==> config.mk <==
export PLATFORM = ihp-sg13g2
export DESIGN_NAME = lsu_ctrl
export DESIGN_NICKNAME = d
export VERILOG_FILES = /design/src/rtl/lsu_ctrl.sv
export SDC_FILE = /design/constraint.sdc
export NUM_CORES = 1
export LEC_CHECK = 0
export BUFFER_PORTS_ARGS = -buffer_cell sg13g2_buf_2
export CAP_MARGIN = 25
export CORE_UTILIZATION = 31
export DETAILED_ROUTE_END_ITERATION = 10
export PLACE_DENSITY = 0.53
export SYNTH_ARGS = -nofsm -noshare
export SYNTH_HDL_FRONTEND = slang
export SYNTH_SLANG_ARGS = --single-unit
==> constraint.sdc <==
create_clock -name clk -period 6.1 [get_ports clk]
set_input_delay 1.22 -clock clk [delete_from_list [all_inputs] [get_ports clk]]
set_output_delay 1.22 -clock clk [all_outputs]
set_load 0.1 [all_outputs]
==> src/rtl/lsu_ctrl.sv <==
// lsu_ctrl -- load/store unit between the CPU execute stage and a 4-bank
// (byte-lane) data memory with asynchronous read.
//
// One request is in flight at a time. Accepted requests are checked for a
// legal funct3, for falling inside the data-memory window and (in the default
// build) for natural alignment. Illegal requests answer in one cycle with
// rsp_err=1 and never touch memory. Legal ones take one word beat, or two
// when the access straddles a word boundary.
//
// Build option: define MISALIGN_EN to make misaligned accesses legal; the
// second beat state exists only in that build.
//
// Ports:
//   clk, reset            clock, synchronous active-high reset
//   req_valid/req_ready   request handshake (ready only while idle)
//   req_we, req_funct3    store flag and RV32 size/sign code
//   req_addr, req_wdata   byte address, right-justified store data
//   rsp_valid/rsp_ready   response handshake (response held while stalled)
//   rsp_rdata, rsp_err    extended load data (0 for stores/errors), error flag
//   daddr, dwdata, dwe    word address, lane-shifted write data, lane enables
//   drdata                memory read data for daddr
module lsu_ctrl #(
   parameter logic [31:0] DMEM_BASE  = 32'h0000_0000,
   parameter int unsigned DMEM_BYTES = 16384
) (
   input  logic        clk,
   input  logic        reset,
   input  logic        req_valid,
   output logic        req_ready,
   input  logic        req_we,
   input  logic [2:0]  req_funct3,
   input  logic [31:0] req_addr,
   input  logic [31:0] req_wdata,
   output logic        rsp_valid,
   input  logic        rsp_ready,
   output logic [31:0] rsp_rdata,
   output logic        rsp_err,
   output logic [31:0] daddr,
   output logic [31:0] dwdata,
   output logic [3:0]  dwe,
   input  logic [31:0] drdata
);

   typedef enum logic [1:0] {
      S_IDLE = 2'd0,
      S_ACC0 = 2'd1,
`ifdef MISALIGN_EN
      S_ACC1 = 2'd2,
`endif
      S_RESP = 2'd3
   } state_t;

   state_t      state;
   logic        ready_q;
   logic [3:0]  dwe_q;
   logic        we_q;
   logic [2:0]  f3_q;
   logic [1:0]  off_q;

   // ---------------- request decode ----------------
   logic [1:0]  off;
   logic [2:0]  sz;
   logic [3:0]  ones;
   logic        legal_f3;
   logic        in_win;
   logic        req_err;
   logic [3:0]  beat0_dwe;
   logic [32:0] addr33, last33, win_lo, win_hi;

   assign off = req_addr[1:0];

   always_comb begin
      case (req_funct3[1:0])
         2'b00:   begin sz = 3'd1; ones = 4'b0001; end
         2'b01:   begin sz = 3'd2; ones = 4'b0011; end
         default: begin sz = 3'd4; ones = 4'b1111; end
      endcase
   end

   always_comb begin
      if (req_we)
         legal_f3 = (req_funct3 == 3'b000) || (req_funct3 == 3'b001) ||
                    (req_funct3 == 3'b010);
      else
         legal_f3 = (req_funct3 == 3'b000) || (req_funct3 == 3'b001) ||
                    (req_funct3 == 3'b010) || (req_funct3 == 3'b100) ||
                    (req_funct3 == 3'b101);
   end

   // 33-bit window arithmetic so an access near 4 GiB cannot wrap back in
   assign addr33 = {1'b0, req_addr};
   assign last33 = addr33 + {30'd0, sz} - 33'd1;
   assign win_lo = {1'b0, DMEM_BASE};
   assign win_hi = win_lo + 33'(DMEM_BYTES) - 33'd1;
   assign in_win = (addr33 >= win_lo) && (last33 <= win_hi);

`ifdef MISALIGN_EN
   logic [7:0]  m8;
   logic        crossing;
   logic        cross_q;
   logic [3:0]  mhi_q;
   logic [31:0] wdata_q;
   logic [31:0] lo_q;

   assign m8        = {4'b0000, ones} << off;
   assign crossing  = ({1'b0, off} + sz) > 3'd4;
   assign req_err   = !legal_f3 || !in_win;
   assign beat0_dwe = req_we ? m8[3:0] : 4'b0000;
`else
   logic [3:0]  m4;
   logic        aligned;

   assign m4        = ones << off;
   assign aligned   = (off == 2'b00) || (sz == 3'd1) || ((sz == 3'd2) && !off[0]);
   assign req_err   = !legal_f3 || !in_win || !aligned;
   assign beat0_dwe = req_we ? m4 : 4'b0000;
`endif

   // ---------------- load data extraction ----------------
   // In the second beat the previous word is the low half of the pair.
   logic [63:0] rd_pair;
   logic [31:0] rd_al;
   logic [31:0] rd_ext;

   always_comb begin
      rd_pair = {32'h0, drdata};
`ifdef MISALIGN_EN
      if (state == S_ACC1)
         rd_pair = {drdata, lo_q};
`endif
   end

   assign rd_al = 32'(rd_pair >> {off_q, 3'b000});

   always_comb begin
      case (f3_q[1:0])
         2'b00:   rd_ext = f3_q[2] ? {24'h0, rd_al[7:0]}  : {{24{rd_al[7]}}, rd_al[7:0]};
         2'b01:   rd_ext = f3_q[2] ? {16'h0, rd_al[15:0]} : {{16{rd_al[15]}}, rd_al[15:0]};
         default: rd_ext = rd_al;
      endcase
   end

   // ---------------- control FSM ----------------
   always_ff @(posedge clk) begin
      if (reset) begin
         state     <= S_IDLE;
         ready_q   <= 1'b0;
         rsp_valid <= 1'b0;
         rsp_err   <= 1'b0;
         rsp_rdata <= '0;
         daddr     <= '0;
         dwdata    <= '0;
         dwe_q     <= '0;
         we_q      <= 1'b0;
         f3_q      <= '0;
         off_q     <= '0;
`ifdef MISALIGN_EN
         cross_q   <= 1'b0;
         mhi_q     <= '0;
         wdata_q   <= '0;
         lo_q      <= '0;
`endif
      end else begin
         case (state)
            S_IDLE: begin
               if (req_valid && ready_q) begin
                  ready_q <= 1'b0;
                  we_q    <= req_we;
                  f3_q    <= req_funct3;
                  off_q   <= off;
`ifdef MISALIGN_EN
                  cross_q <= crossing;
                  mhi_q   <= req_we ? m8[7:4] : 4'b0000;
                  wdata_q <= req_wdata;
`endif
                  if (req_err) begin
                     state     <= S_RESP;
                     rsp_valid <= 1'b1;
                     rsp_err   <= 1'b1;
                     rsp_rdata <= '0;
                  end else begin
                     state  <= S_ACC0;
                     daddr  <= {req_addr[31:2], 2'b00};
                     dwe_q  <= beat0_dwe;
                     dwdata <= req_wdata << {off, 3'b000};
                  end
               end else begin
                  ready_q <= 1'b1;
               end
            end
            S_ACC0: begin
`ifdef MISALIGN_EN
               lo_q <= drdata;
               if (cross_q) begin
                  state  <= S_ACC1;
                  daddr  <= daddr + 32'd4;
                  dwe_q  <= mhi_q;
                  dwdata <= wdata_q >> (6'd32 - {1'b0, off_q, 3'b000});
               end else
`endif
               begin
                  state     <= S_RESP;
                  dwe_q     <= '0;
                  rsp_valid <= 1'b1;
                  rsp_err   <= 1'b0;
                  rsp_rdata <= we_q ? '0 : rd_ext;
               end
            end
`ifdef MISALIGN_EN
            S_ACC1: begin
               state     <= S_RESP;
               dwe_q     <= '0;
               rsp_valid <= 1'b1;
               rsp_err   <= 1'b0;
               rsp_rdata <= we_q ? '0 : rd_ext;
            end
`endif
            S_RESP: begin
               if (rsp_ready) begin
                  state     <= S_IDLE;
                  rsp_valid <= 1'b0;
                  ready_q   <= 1'b1;
               end
            end
            default: state <= S_IDLE;
         endcase
      end
   end

   assign req_ready = ready_q;
   // a store in flight is abandoned the moment reset rises
   assign dwe = reset ? 4'b0000 : dwe_q;

endmodule

==> results.toml, run 1 <==
[power]
seqPwrFrac_pct = 52.6
p_per_area_mw_per_mm2 = 117.5
ir_worst_vdd_v = 0.001955
p_leak_nw = 1670
p_comb_share_pct = 15.9
p_sw_uw = 433.8
p_sw_share_pct = 22.50
intPower_mw = 1.492
clkPwrFrac_pct = 31.5

[drt]
wl_metal3_microns = 15850
drt-total-wl_microns = 34510
dr_wl_metal4_microns = 873
highest_layer = "Metal4"
postRouteAntennaNets = 0
routedLengthmetal2_microns = 17790
drc_errors = 0
first_iter_violations = 354
wl_per_cell_microns = 28.41
firstDrtPassIters = 4
vias = 7135
viasPerCell = 5.872

[timing]
fanout_violations = 1
fin_worst_skew_ps = 4.083
slew_violations = 0
hold_viol = 0
worst_pin_slew_ps = 390.6
tns_ps = 0
setup_viol = 0
slew_headroom_pct = 84.42
fmax_mhz = 279.5
rsz0062_at_grt = "no"
timing.final.crit_period_ps = 3578
period_share_pct = 58.66
hold_slack_ps = 270.2

[cts]
root_buffer = "buf_8"
clock_latency_ps = 300
cts.path.max_buffers = 2
postCtsSetupBuffers = 0
clkSinkCount = 109
holdBufCountCts = 0
cts.htree.levels = 4
path_clk_slew_ps = 30
cts_buffers = 17
cts_tree = "done"
cts_resized = 0

[finish]
final_common_cell = "buf_2"
area_delta_synth_final_pct = 23.40
post-route-util_pct = 38.95
diodes = 0
num-nets-final = 1318
register_area_sq_mm = 0.005340
mostFrequentLayoutCells = "204 x buf_2, 109 x dfrbpq_1, 109 x tiehi"
fillCellCount = 2753
multi_input_area_sq_mm = 0.006904
final_layout_size_suffix_gt1_share_pct = 18.93

[logic_synthesis]
yosysTopAreaCell = "dfrbpq_1"
seq_area_frac_synth_pct = 40.16
synth_seq_cells = 109
synth_cell_type_count = 36
syn_avg_cell_area_sq_um = 14.87
ys.flop_type = "dfrbpq_1"
synthCells = 894
synth_area_sq_mm = 0.01330
synth_warnings = 1
synth_top_area_share_pct = 40.16
synth.area.top_cells = "dfrbpq_1 40%, mux2_1 8.2%, a21oi_1 5.9%"

[setup_path]
worstSetupStartpointType = "input pin"
r2r_end = "rsp_rdata[26]"
r2r_slack_ps = 4430
crit_end = "rsp_rdata[7]"
crit_arrival_ps = 3760
worstSetupEndpointType = "register"
regToRegStartpoint = "off_q[1]"
critPathLaunch = "req_addr[15]"
crit_type = "in2reg"
cp.required_ps = 6280
path_max_fanout = 8
r2r_cells = 9

[place]
dp.final_hpwl_microns = 28840
gp_congestion = 0.5261
io_buffers = 204

[global_route]
antenna_found_initial = 0
grtUsageTotal_pct = 7.627
grt_pass1_vias = 7381
grt-ovfl-total = 0
grt_pass1_wl_microns = 51130
grt_max_degree = 17

[status]
violations = "fanout limit"
outcome = "complete, but fails checks"

[floorplanning]
die_w_microns = 242.1
ios = 207
die-area_sq_mm = 0.05862
num_rows = 54
start_util_pct = 31.56
die-height_microns = 242.1
taps = 0
core_sq_mm = 0.04213

[min_path]
hp-class = "reg2reg"

[run]
drv_cap = 0
sequential cells by signal (all words and copies together), names as in the netlist:
name and flops:
dwdata 32, rsp_rdata 32, daddr 30, dwe_q 4, f3_q 3, off_q 2
state 2, req_ready 1, rsp_err 1, rsp_valid 1, we_q 1
power groups by stage:
| stage | registers, mW | logic, mW | clock network [mW] |
|---|---|---|---|
| after global routing | 1.02 | 0.331 | 0.649 |
| after global placement | 1.02 | 0.306 | 0 |
| final | 1.01 | 0.306 | 0.608 |
| after floorplan | 1.09 | 0.152 | 0 |
| after detailed placement | 1.02 | 0.304 | 0 |
| after CTS | 1.01 | 0.305 | 0.626 |
cells by family (layout without fill, tap and decap cells):
kind of cell / count (synthesis) / after routing / synth area share [%]
other: 2 / 111 / 0.1092
AO/OA/AOI/OAI: 239 / 239 / 18.28
XOR/XNOR: 8 / 8 / 0.8733
flip-flops: 109 / 109 / 40.16
buffers and inverters: 120 / 332 / 7.819
AND/OR/NAND/NOR: 356 / 356 / 24.58
multiplexers: 60 / 60 / 8.187
how the worst min path moves through the flow:
| stage | cells past startpoint | from | slack, ps | endpoint |
|---|---|---|---|---|
| after floorplan | 2 | we_q | 280 | we_q |
| after global placement | 1 | daddr[23] | 260 | daddr[23] |
| after detailed placement | 1 | daddr[23] | 270 | daddr[23] |
| after CTS | 1 | daddr[29] | 270 | daddr[29] |
| after global routing | 1 | daddr[17] | 280 | daddr[17] |
| final | 1 | daddr[30] | 270 | daddr[30] |
cell type report:
type                    instances  share of cell area (%)
tie cells                     111                   4.909
inverters                      22                  0.7298
clock inverters                 3                 0.09951
flip-flops and latches        109                   32.54
multi-input cells             663                   42.07
clock buffers                  17                   4.567
repair buffers                290                   15.08
cells in the mapped netlist (all sizes together) (4+ instances only):
library cell and n:
and2 39, mux2 60, nand2b 12, a21o 43
o21ai 67, a21oi 88, or2 8, nand4 15
a22oi 35, a221oi 6, or4 6, nand3b 4
nor4 17, inv 22, and3 6, nor3 41
buf 98, and4 10, dfrbpq 109, xnor2 7
nor2b 53, nor2 60, nand2 55, nand3 29
per-layer routing:
layer,vias to the layer above,global-route usage [%]
Metal4,0,0.05218
Metal2,3264,18.35
Metal5,-,0
Metal3,128,12.64
Metal1,3743,-
worst max-delay path: stages:
cell      delay, ps
buf_2            90
buf_1           150
and2_1          160
nand4_1         140
a221oi_1        310
o21ai_1         170
and2_1          110
nor4_2          190
nand4_1         150
o21ai_1         310
buf_1           260
buf_1           200
buf_1           170
a21o_1          130
stage by stage:
| step | cell area [sq um] | power, mW | std cells | setup WS (ps) |
|---|---|---|---|---|
| after floorplan | 14090 | 1.241 | 1003 | 2733 |
| after global placement | 15640 | 1.330 | 1195 | 2329 |
| after detailed placement | 15640 | 1.328 | 1195 | 2219 |
| final | 16410 | 1.928 | 1215 | 2522 |
| after CTS | 16410 | 1.945 | 1215 | 2525 |
| after global routing | 16410 | 1.996 | 1215 | 2310 |
No activity file was read; power rests on OpenSTA's default activity.
==> run 2, diff against run 1 <==
Settings changed: ABC_AREA set to 1.
Clock period 6.1 ns to 3.6 ns, I/O delays scaled along.
==> results.toml, run 2 <==
[global_route]
grtUsageTotal_pct = 7.061
grt-ovfl-total = 0
grt_pass1_vias = 7461
antenna_found_initial = 0
grt_pass1_wl_microns = 49210
grt_max_degree = 17

[logic_synthesis]
synth_cell_type_count = 34
synth_comb_area_leader = "simple AND/OR/NAND/NOR gates"
syn_avg_cell_area_sq_um = 14.36
ys.flop_type = "dfrbpq_1"
synth_top_area_share_pct = 38.85
yosysTopAreaCell = "dfrbpq_1"
synth_seq_cells = 109
synth-xor-area-share_pct = 3.062
synth_warnings = 1
synthSimpleGateAreaFrac_pct = 26.88
synth_compound_area_share_pct = 18.12
seq_area_frac_synth_pct = 38.85
synth_common_cells = "176 x nand2_1, 109 x dfrbpq_1, 89 x o21ai_1"
synth_mux_area_share_pct = 2.640
yosys.cell_count.top_type = "nand2_1"
synth.area.top_cells = "dfrbpq_1 39%, nand2_1 9.3%, a21oi_2 6.8%"
synth_area_sq_mm = 0.01375
synthCells = 957

[place]
dp_slack_ps = 471.2
dpl.cell_count = 1290
gp_congestion = 0.5417
dp.final_hpwl_microns = 27110
io_buffers = 204

[cts]
path_clk_slew_ps = 30
root_buffer = "buf_8"
clkSinkCount = 109
cts_resized = 0
cts.path.max_buffers = 2
postCtsSetupBuffers = 0
cts_buffers = 17
holdBufCountCts = 0
cts_tree = "done"
clock_latency_ps = 300
cts.htree.levels = 4

[power]
p_comb_share_pct = 27.2
p_sw_mw = 1.193
ir_worst_vdd_v = 0.004020
seqPwrFrac_pct = 46.5
p_per_area_mw_per_mm2 = 235.0
p_leak_nw = 1741
p_sw_share_pct = 30.20
intPower_mw = 2.756
clkPwrFrac_pct = 26.3

[timing]
fanout_violations = 1
period_share_pct = 77.31
fmax_mhz = 359.3
worst_pin_slew_ps = 274.7
rsz0062_at_grt = "no"
worst_slack_ps = 816.7
slew_headroom_pct = 89.04
tns_ps = 0
hold_viol = 0
timing.final.crit_period_ps = 2783
setup_viol = 0
fin_worst_skew_ps = 4.107
slew_violations = 0

[floorplanning]
core_sq_mm = 0.04371
ios = 207
start_util_pct = 31.45
die-height_microns = 245.6
taps = 0
die-area_sq_mm = 0.06031
num_rows = 55
die_w_microns = 245.6

[drt]
viasPerCell = 5.279
firstDrtPassIters = 4
vias = 6915
first_iter_violations = 249
drt-total-wl_microns = 32160
drc_errors = 0
postRouteAntennaNets = 0
wl_per_cell_microns = 24.55

[finish]
final_layout_size_suffix_gt1_share_pct = 30.31
fin_cells = 1310
mostFrequentLayoutCells = "204 x buf_2, 176 x nand2_1, 109 x dfrbpq_1, 109 x tiehi"
num-nets-final = 1413
diodes = 0
area_delta_synth_final_pct = 22.31
reg.largest.list = "dwdata x32, rsp_rdata x32, daddr x30"
final_common_cell = "buf_2"

[status]
outcome = "complete, but fails checks"
violations = "fanout limit"

[setup_path]
crit_arrival_ps = 2960
crit_top_cell = "nand2_2"
cp.required_ps = 3780
path_max_fanout = 8
slowest_stage = "buf_1"
max_stage_delay_ps = 200
worstSetupStartpointType = "input pin"
crit_type = "in2reg"
worstSetupEndpointType = "register"

[run]
drv_cap = 0

[min_path]
hp-class = "reg2reg"
run 2: per-stage QoR:
stage | hold WS, ps | util [%] | instance area, sq um | power, mW
6_report | 279.6 | 38.46 | 16810 | 3.951
5_1_grt | 299.1 | 38.46 | 16810 | 4.145
4_1_cts | 284.2 | 38.46 | 16810 | 3.992
3_5_place_dp | 274.0 | 36.71 | 16050 | 2.930
3_3_place_gp | 273.7 | 36.71 | 16050 | 2.933
2_1_floorplan | 280.5 | - | 14540 | 2.741
run 2: kinds of logic after synthesis:
logic type | Yosys count
and+or+nand+nor | 420
AOI/OAI and AO/OA | 229
buffers and inverters | 148
DFF | 109
xor gates and xnor gates | 29
muxes | 20
other | 2
run 2: cell type report:
cell class / count / area, sq um
tie cells: 111 / 805.6
fillers: 2919 / 26900
repair buffers: 282 / 2424
clock inverters: 3 / 16.33
multi-input cells: 698 / 6969
flip-flops and latches: 109 / 5340
clock buffers: 17 / 749.3
inverters: 90 / 508.0
run 2: critical path, delay by kind of cell:
kind / cells / cell delay, ps
AO/OA/AOI/OAI: 1 / 40
buffers and inverters: 4 / 610
AND/OR/NAND/NOR: 24 / 1570
run 2: routing by layer:
metal   routed length [microns]  vias to the layer above  track usage, %
Metal1                        -                     3781               -
Metal2                    16470                     3089           16.47
Metal3                    15460                       45           12.17
Metal4                      231                        0               0
Metal5                        0                        -               0
run 2: final timing paths:
check                   to         from  slack [ps]  cells after the start
max             dwdata[24]  req_addr[0]         820                     29
min              daddr[29]    daddr[29]         280                      1
max reg2reg  rsp_rdata[25]     off_q[0]        1950                     10
min reg2reg      daddr[29]    daddr[29]         280                      1
run 2: power groups by stage:
| stage | logic (mW) | registers [mW] | clock network (mW) |
|---|---|---|---|
| floorplan | 0.647 | 2.09 | 0 |
| global placement | 1.07 | 1.86 | 0 |
| detailed placement | 1.07 | 1.86 | 0 |
| CTS | 1.08 | 1.84 | 1.07 |
| global route | 1.17 | 1.85 | 1.12 |
| finish | 1.07 | 1.84 | 1.04 |
==> run 3, diff against run 2 <==
Settings changed: PLACE_DENSITY 0.53 to 0.54.
Clock period 3.6 ns to 2.4 ns, I/O delays scaled along.
==> results.toml, run 3 (same netlist as run 2, synthesis figures left out) <==
[finish]
register_area_sq_mm = 0.005340
reg.largest.list = "dwdata x32, rsp_rdata x32, daddr x30"
multi_input_area_sq_mm = 0.007049
final_common_cell = "buf_2"
fillCellCount = 2875
final_layout_size_suffix_gt1_share_pct = 32.84
num-nets-final = 1464
diodes = 0
mostFrequentLayoutCells = "207 x buf_2, 159 x nand2_1, 109 x dfrbpq_1, 109 x tiehi, 100 x buf_1"
area_delta_synth_final_pct = 29.16

[cts]
holdBufCountCts = 0
cts_buffers = 17
path_clk_slew_ps = 30
root_buffer = "buf_8"
clock_latency_ps = 300
cts.path.max_buffers = 2
clkSinkCount = 109
cts.htree.levels = 4
cts_tree = "done"

[timing]
slew_violations = 0
timing.final.crit_period_ps = 2293
hold_viol = 0
worst_slack_ps = 107.1
tns_ps = 0
fanout_violations = 1
fmax_mhz = 436.1
setup_viol = 0
period_share_pct = 95.54
worst_pin_slew_ps = 266.4
slew_headroom_pct = 89.38
rsz0062_at_grt = "yes"
fin_worst_skew_ps = 5.632

[place]
dp.final_hpwl_microns = 27910
dp_slack_ps = -246.1
gp_congestion = 0.5450
io_buffers = 204

[drt]
drt-total-wl_microns = 33310
routedLengthmetal2_microns = 17350
postRouteAntennaNets = 0
vias = 7040
dr_wl_metal4_microns = 538
wl_per_cell_microns = 24.48
viasPerCell = 5.173
drc_errors = 0
first_iter_violations = 278
wl_metal3_microns = 15420
firstDrtPassIters = 4

[power]
p_leak_nw = 1696
ir_worst_vdd_v = 0.007552
p_per_area_mw_per_mm2 = 349.6

[setup_path]
crit_top_cell = "nand2_2"
crit_type = "in2reg"
crit_arrival_ps = 2470
regToRegStartpoint = "off_q[0]"
r2r_end = "rsp_rdata[26]"
cp.required_ps = 2580
path_max_fanout = 8
slowest_stage = "nand3_1"
critPathLaunch = "req_funct3[1]"
worstSetupEndpointType = "register"
worstSetupStartpointType = "input pin"
r2r_slack_ps = 710
max_stage_delay_ps = 150
r2r_cells = 11
crit_end = "dwdata[19]"

[run]
drv_cap = 0

[min_path]
hp-class = "reg2reg"
hp-start = "daddr[28]"

[status]
violations = "fanout limit"
outcome = "complete, but fails checks"

[floorplanning]
start_util_pct = 31.45
die-area_sq_mm = 0.06031
die_w_microns = 245.6
taps = 0
die-height_microns = 245.6
ios = 207
num_rows = 55
core_sq_mm = 0.04371

[global_route]
grtUsageTotal_pct = 7.232
grt_pass1_wl_microns = 50340
grt-ovfl-total = 0
grt_max_degree = 17
antenna_found_initial = 0
grt_pass1_vias = 7482
==> run 3: critical path: cells and delay by family <==
| family | cells | cell delay (ps) |
|---|---|---|
| AOI/OAI and AO/OA | 3 | 170 |
| buffers and inverters | 4 | 380 |
| and+or+nand+nor | 22 | 1440 |
==> run 3: metrics by stage <==
step	cell area, sq um	power, mW	hold slack (ps)	utilization [%]	cells
global route	17750	6.485	294.7	40.62	1361
finish	17750	6.208	279.2	40.62	1361
detailed placement	16550	4.525	273.9	37.87	1336
CTS	17320	6.128	284.4	39.62	1356
floorplan	14540	4.111	280.5	-	1066
global placement	16550	4.514	273.0	37.87	1336
==> run 3: where the power goes <==
group,internal (mW),switching [mW]
Clock,1.00,0.565
Combinational,0.666,1.21
Sequential,2.68,0.0802
==> run 3: layout make-up <==
class                      instances  area share (%)
clock buffer                      17           4.221
clock inverter                     3         0.09198
inverter                          90           2.872
multi-input combinational        698           39.70
sequential                       109           30.08
tie                              111           4.538
timing repair buffer             333           18.50
==> run 3: how the worst min path moves through the flow <==
stage | to | slack [ps] | depth (start not counted)
after floorplan | f3_q[2] | 280 | 2
after CTS | daddr[20] | 280 | 1
final | daddr[28] | 280 | 1
after global routing | daddr[27] | 290 | 1
after global placement | daddr[30] | 270 | 1
after detailed placement | daddr[20] | 270 | 1
==> run 3: what timing repair did <==
item,CTS,global route
setup endpoints to repair,0,86
endpoints found under the hold margin,0,0
setup buffers,0,5
resized for setup,0,53
==> run 3: per-layer routing <==
| metal | vias to the layer above | global-route usage, % | share of wire [%] |
|---|---|---|---|
| Metal3 | 61 | 12.26 | 46 |
| Metal4 | 0 | 0.1796 | 1.6 |
| Metal1 | 3898 | - | - |
| Metal5 | - | 0 | 0 |
| Metal2 | 3081 | 16.95 | 52 |
